===== config.mk =====
export PLATFORM = ihp-sg13g2
export DESIGN_NAME = alu_arbiter
export DESIGN_NICKNAME = d
export VERILOG_FILES = /design/src/rtl/alu_arbiter.sv
export SDC_FILE = /design/constraint.sdc
export NUM_CORES = 1
export LEC_CHECK = 0
export BUFFER_PORTS_ARGS = -buffer_cell sg13g2_buf_2
export CAP_MARGIN = 30
export CORE_MARGIN = 17
export CORE_UTILIZATION = 45
export CTS_BUF_LIST = sg13g2_buf_16
export DETAILED_ROUTE_END_ITERATION = 12
export PLACE_DENSITY_LB_ADDON = 0.1
export REMOVE_ABC_BUFFERS = 1
export SLEW_MARGIN = 20
export SYNTH_ARGS = -nofsm -noshare
export SYNTH_HDL_FRONTEND = slang
export SYNTH_SLANG_ARGS = --single-unit

===== constraint.sdc =====
create_clock -name clk -period 0.9 [get_ports clk]
set_input_delay 0.045 -clock clk [delete_from_list [all_inputs] [get_ports clk]]
set_output_delay 0.045 -clock clk [all_outputs]
set_load 0.01 [all_outputs]

===== src/rtl/alu_arbiter.sv =====
// alu_arbiter: round-robin share of one combinational ALU between two requesters.
// Operands are registered onto the ALU, and the result returns over a valid/ready port.
module alu_arbiter #(
    parameter int REGISTER_LEN = 10
) (
    input  logic                    clk,
    input  logic                    rst_n,
    input  logic                    req0_valid,
    output logic                    req0_ready,
    input  logic [2:0]              req0_op,
    input  logic [3:0]              req0_cal,
    input  logic [REGISTER_LEN-1:0] req0_a,
    input  logic [REGISTER_LEN-1:0] req0_b,
    input  logic                    req1_valid,
    output logic                    req1_ready,
    input  logic [2:0]              req1_op,
    input  logic [3:0]              req1_cal,
    input  logic [REGISTER_LEN-1:0] req1_a,
    input  logic [REGISTER_LEN-1:0] req1_b,
    output logic [2:0]              alu_op,
    output logic [3:0]              alu_cal,
    output logic [REGISTER_LEN-1:0] alu_a,
    output logic [REGISTER_LEN-1:0] alu_b,
    input  logic [REGISTER_LEN-1:0] alu_r,
    output logic                    rsp_valid,
    input  logic                    rsp_ready,
    output logic [REGISTER_LEN-1:0] rsp_data,
    output logic                    rsp_id,
    output logic                    busy
);

    typedef enum logic [1:0] {
        IDLE,
        EXEC,
        RESP
    } state_t;

    state_t state;
    state_t state_nxt;
    logic   last_grant;
    logic   grant0;
    logic   grant1;

    // Ready is a combinational grant so a withdrawn request is never granted.
    always_comb begin
        grant0    = 1'b0;
        grant1    = 1'b0;
        state_nxt = state;
        unique case (state)
            IDLE: begin
                grant0 = req0_valid && (!req1_valid || last_grant);
                grant1 = req1_valid && (!req0_valid || !last_grant);
                if (grant0 || grant1)
                    state_nxt = EXEC;
            end
            EXEC: state_nxt = RESP;
            RESP: if (rsp_ready) state_nxt = IDLE;
            default: state_nxt = IDLE;
        endcase
    end

    assign req0_ready = grant0;
    assign req1_ready = grant1;
    assign busy       = (state != IDLE);

    always_ff @(posedge clk or negedge rst_n) begin
        if (!rst_n) begin
            state      <= IDLE;
            last_grant <= 1'b1;
            alu_op     <= '0;
            alu_cal    <= '0;
            alu_a      <= '0;
            alu_b      <= '0;
            rsp_valid  <= 1'b0;
            rsp_data   <= '0;
            rsp_id     <= 1'b0;
        end else begin
            state <= state_nxt;
            unique case (1'b1)
                grant0: begin
                    alu_op     <= req0_op;
                    alu_cal    <= req0_cal;
                    alu_a      <= req0_a;
                    alu_b      <= req0_b;
                    rsp_id     <= 1'b0;
                    last_grant <= 1'b0;
                end
                grant1: begin
                    alu_op     <= req1_op;
                    alu_cal    <= req1_cal;
                    alu_a      <= req1_a;
                    alu_b      <= req1_b;
                    rsp_id     <= 1'b1;
                    last_grant <= 1'b1;
                end
                default: ;
            endcase
            if (state == EXEC) begin
                rsp_data  <= alu_r;
                rsp_valid <= 1'b1;
            end
            if (state == RESP && rsp_ready)
                rsp_valid <= 1'b0;
        end
    end

endmodule


After elaboration in Yosys (flattened, before gate mapping)
Cells that the tools add are included.

word-level totals
  output and inout bits = 42
  register bits = 42
  input port bits = 69
  word-level logic and storage cells = 39

operators by class
  reduce and logical (&&, ||, !) cells = 14
  eq/ne operators = 4
  mux-type cells = 12

operators by type and width
  kind                                                  number
  one-hot mux 10 bit (2 select lines)                   2
  one-hot mux 4 bit (2 select lines)                    1
  one-hot mux 2 bit (3 select lines)                    1
  one-hot mux 3 bit (2 select lines)                    1
  nonzero test 2 bit                                    3
  2-to-1 mux 1 bit                                      4
  2-to-1 mux 2 bit                                      2
  != test 2 bit (second input constant)                 2
  logical AND 1 bit                                     3
  zero test 1 bit                                       3
  logical OR 1 bit                                      3
  equality test 2 x 1 -> 1 bit (second input constant)  1
  equality test 2 bit (second input constant)           1
  zero test 2 bit                                       1
  one-hot mux 1 bit (2 select lines)                    1
  AND reduction 2 bit                                   1

Depth between registers and ports, before layout
  depth after elaboration = 6
  gate-level depth with buffers = 5
  depth with buffers taken out = 4

Worst setup path after synthesis
Ideal clock, no wire load.

  kind = register to register
  start point = register state[1]
  end point = register alu_a[3]
  buffers on the path = 2
  arrival time = 0.691 ns
  path slack = 0.088 ns
  stages on the path, launching flop included = 6
  data required time = 0.779 ns
  path through = dfrbpq_1 > nor2_2 > buf_8 > buf_4 > nand4_1 > nand3_1

between the ends
  word-level cells in the longest chain between the ends = 3
  elaborated cells on any way between the ends = 5
  classes of those cells = 3 x mux; 2 x reduce/logical

RTL lines
  item                                                                       line  RTL
  start: declaration                                                         38    state_t state;
  start signal: assignment                                                   78    state <= state_nxt;
  zero test 2 bit (*)                                                        49    unique case (state)
  2-to-1 mux 1 bit                                                           49
  one-hot mux 10 bit (2 select lines) or nonzero test 2 bit (tied branches)  --
  end signal: assignment                                                     83    alu_a <= req0_a;
  end signal: assignment                                                     91    alu_a <= req1_a;
  end: declaration                                                           22    output logic [REGISTER_LEN-1:0] alu_a,

Every way passes the cells marked *; elsewhere a longest branch is shown, timed or not.
A chain may end at the register's enable or synchronous reset.

Worst setup path in the final report
  start point = register state[0]
  end point = output req1_ready

between the ends
  word-level cells in the longest chain between the ends = 2

RTL lines
  item              line  RTL
  zero test 2 bit   49
  2-to-1 mux 1 bit  49
  end: declaration  15    output logic req1_ready,

No other way between the ends.

==> metrics.cfg <==
[clock_tree]
htree_levels = 3
cts_made_buffers = 9
cts.clk_slew.worst_paths_ps = 20
cts_tree = built
cts_sinks = 42
hold_buffers = 0
clk_path_buf_depth = 2
cts_root_buf = buf_16
clkLatencyLatePin_ps = 160

[critical_path]
cp.arrival_ps = 850
path_class = reg2out
cp_max_fo = 8
crit_required_ps = 850
cp-start-kind = flop
cp-endpoint = req1_ready
crit_start = state[0]$_DFFE_PN0P_
worst-r2r-cell-count = 6
ff2ff_setup_slack_ps = 20
endpoint_kind = output pin
reg2reg_from = state[0]$_DFFE_PN0P_
reg2reg_to = alu_b[0]$_DFFE_PN0P_

[floorplanning]
io_pins = 111
core-area_um2 = 7890
start_util_pct = 47.3
tapCellCount = 0
dieArea_um2 = 15600
die_y_um = 125
die_w_um = 125
num_rows = 23

[min_path]
hold_class = in2reg

[timing]
fmax_ghz = 1.12
timing_hold_violations_final = 0
tns_ps = 0
fin_crit_sh_pct = 99.3
finalCriticalPeriod_ps = 894
finClkSkew_ps = 2.64
slew_violations = 0
drv_fanout = 0
tightest_slew_ps = 228
slew_headroom_pct = 90.9
setup_viol = 0
rsz0062_at_grt = true

[grt]
track_usage_pct = 8.61
grt_pass1_wl_um = 14600
antenna_found_initial = 0
overflow = 0
grt_pass1_vias = 2117
grt_start_max_net_pins = 9

[yosys]
synth_cells = 202
synth_area_per_cell_um2 = 18.5
yosysUniqueCellTypes = 22
netlist_area_um2 = 3730
yosysSeqAreaShare_pct = 55.1
synth_flop_cell = dfrbpq_1
synth_seq_cells = 42
ys_warn_count = 1

[place]
dp.final_hpwl_um = 7870
io_buffers = 110
gp_congestion = 0.550

[route]
vias = 2147
firstDrtPassIters = 4
drc_errors = 0
initialDrtViolationCount = 133
ant_nets = 0
routed_wl_um = 9870
wl_per_cell_um = 27.4
vias_per_cell = 5.96

[layout]
final_common_cell = buf_2
mostFrequentLayoutCells = buf_2, nand4_1, dfrbpq_1
nets = 425
layout-drive-gt1-share_pct = 43.1
postLayoutCoreUtil_pct = 71.2
antenna_cells = 0
area_growth_pct = 50.6

[power]
ir_drop_mv = 13.6
total_leakage_power_nw = 193
cellPowerDensity_nw_per_um2 = 1700

[status]
status = complete, no violations

[flow_run]
maxCapViolations = 0

sequential cells by signal (all words and copies together), names as in the netlist:
name	count
alu_b	10
rsp_data	10
rsp_valid	1
rsp_id	1
alu_a	10
state	2
last_grant	1
alu_op	3
alu_cal	4
worst min path at each step:
stage	from	cells past startpoint	endpoint
final	req0_a[2]	3	alu_a[2]$_DFFE_PN0P_
after global routing	req0_a[2]	3	alu_a[2]$_DFFE_PN0P_
after CTS	req0_a[2]	3	alu_a[2]$_DFFE_PN0P_
after detailed placement	req0_a[2]	3	alu_a[2]$_DFFE_PN0P_
after global placement	req0_a[1]	3	alu_a[1]$_DFFE_PN0P_
after floorplan	rst_n	0	alu_a[0]$_DFFE_PN0P_
critical path: stages (launching register included):
cell and delay (ps):
dfrbpq_2 190, nor2_2 100, buf_8 110, buf_16 70, and3_1 130, buf_2 90
cell usage after synthesis, types with 2 or more instances:
library cell / instances / area, um^2
buf_2: 10 / 90.7
dfrbpq_1: 42 / 2060
buf_1: 7 / 50.8
nand4_1: 54 / 588
nand2b_1: 2 / 18.1
inv_1: 3 / 16.3
buf_4: 5 / 72.6
o21ai_1: 27 / 245
and3_1: 2 / 25.4
a21oi_1: 2 / 18.1
nand3_1: 27 / 245
mux2_1: 10 / 181
a21o_1: 2 / 25.4
where the power goes:
part / internal (W) / total, W / switching, W
logic: 0.00179 / 0.00336 / 0.00157
clock network: 0.00147 / 0.00207 / 0.000598
registers: 0.00381 / 0.00411 / 0.000295
stage by stage:
stage	setup WS, ps	hold WS, ps	std cells	total power (W)	instance area [um^2]
floorplan	-542	142	179	0.00544	3490
global placement	32.5	237	336	0.00700	4980
detailed placement	9.51	238	336	0.00706	4980
CTS	9.72	64.9	354	0.00923	5460
global route	-40.9	69.5	360	0.0100	5620
finish	5.88	75.1	360	0.00953	5620
cell type report:
cell class | instances | area, um^2
Clock buffer | 9 | 408
Clock inverter | 6 | 32.7
Fill cell | 363 | 2270
Inverter | 4 | 27.2
Multi-Input combinational cell | 133 | 1410
Sequential cell | 42 | 2060
Timing Repair Buffer | 166 | 1680
routing by layer:
| metal | global-route usage, % | wire length, um |
|---|---|---|
| Metal5 | 0 | 0 |
| Metal4 | 0.0607 | 378 |
| Metal3 | 13.2 | 4340 |
| Metal2 | 22.3 | 5150 |
what timing repair did:
action | 4_1_cts | 5_1_grt
pin swaps | 1 | 15
endpoints found under the setup margin | 2 | 33
setup buffers | 3 | 6
resized for setup | 2 | 21
kinds of logic after synthesis:
family	Yosys count	synth area share, %
simple gates	92	25.2
mux	10	4.86
compound gates	31	7.73
buf+inv	27	7.10
flops	42	55.1
Power figures use the tool's default switching activity.
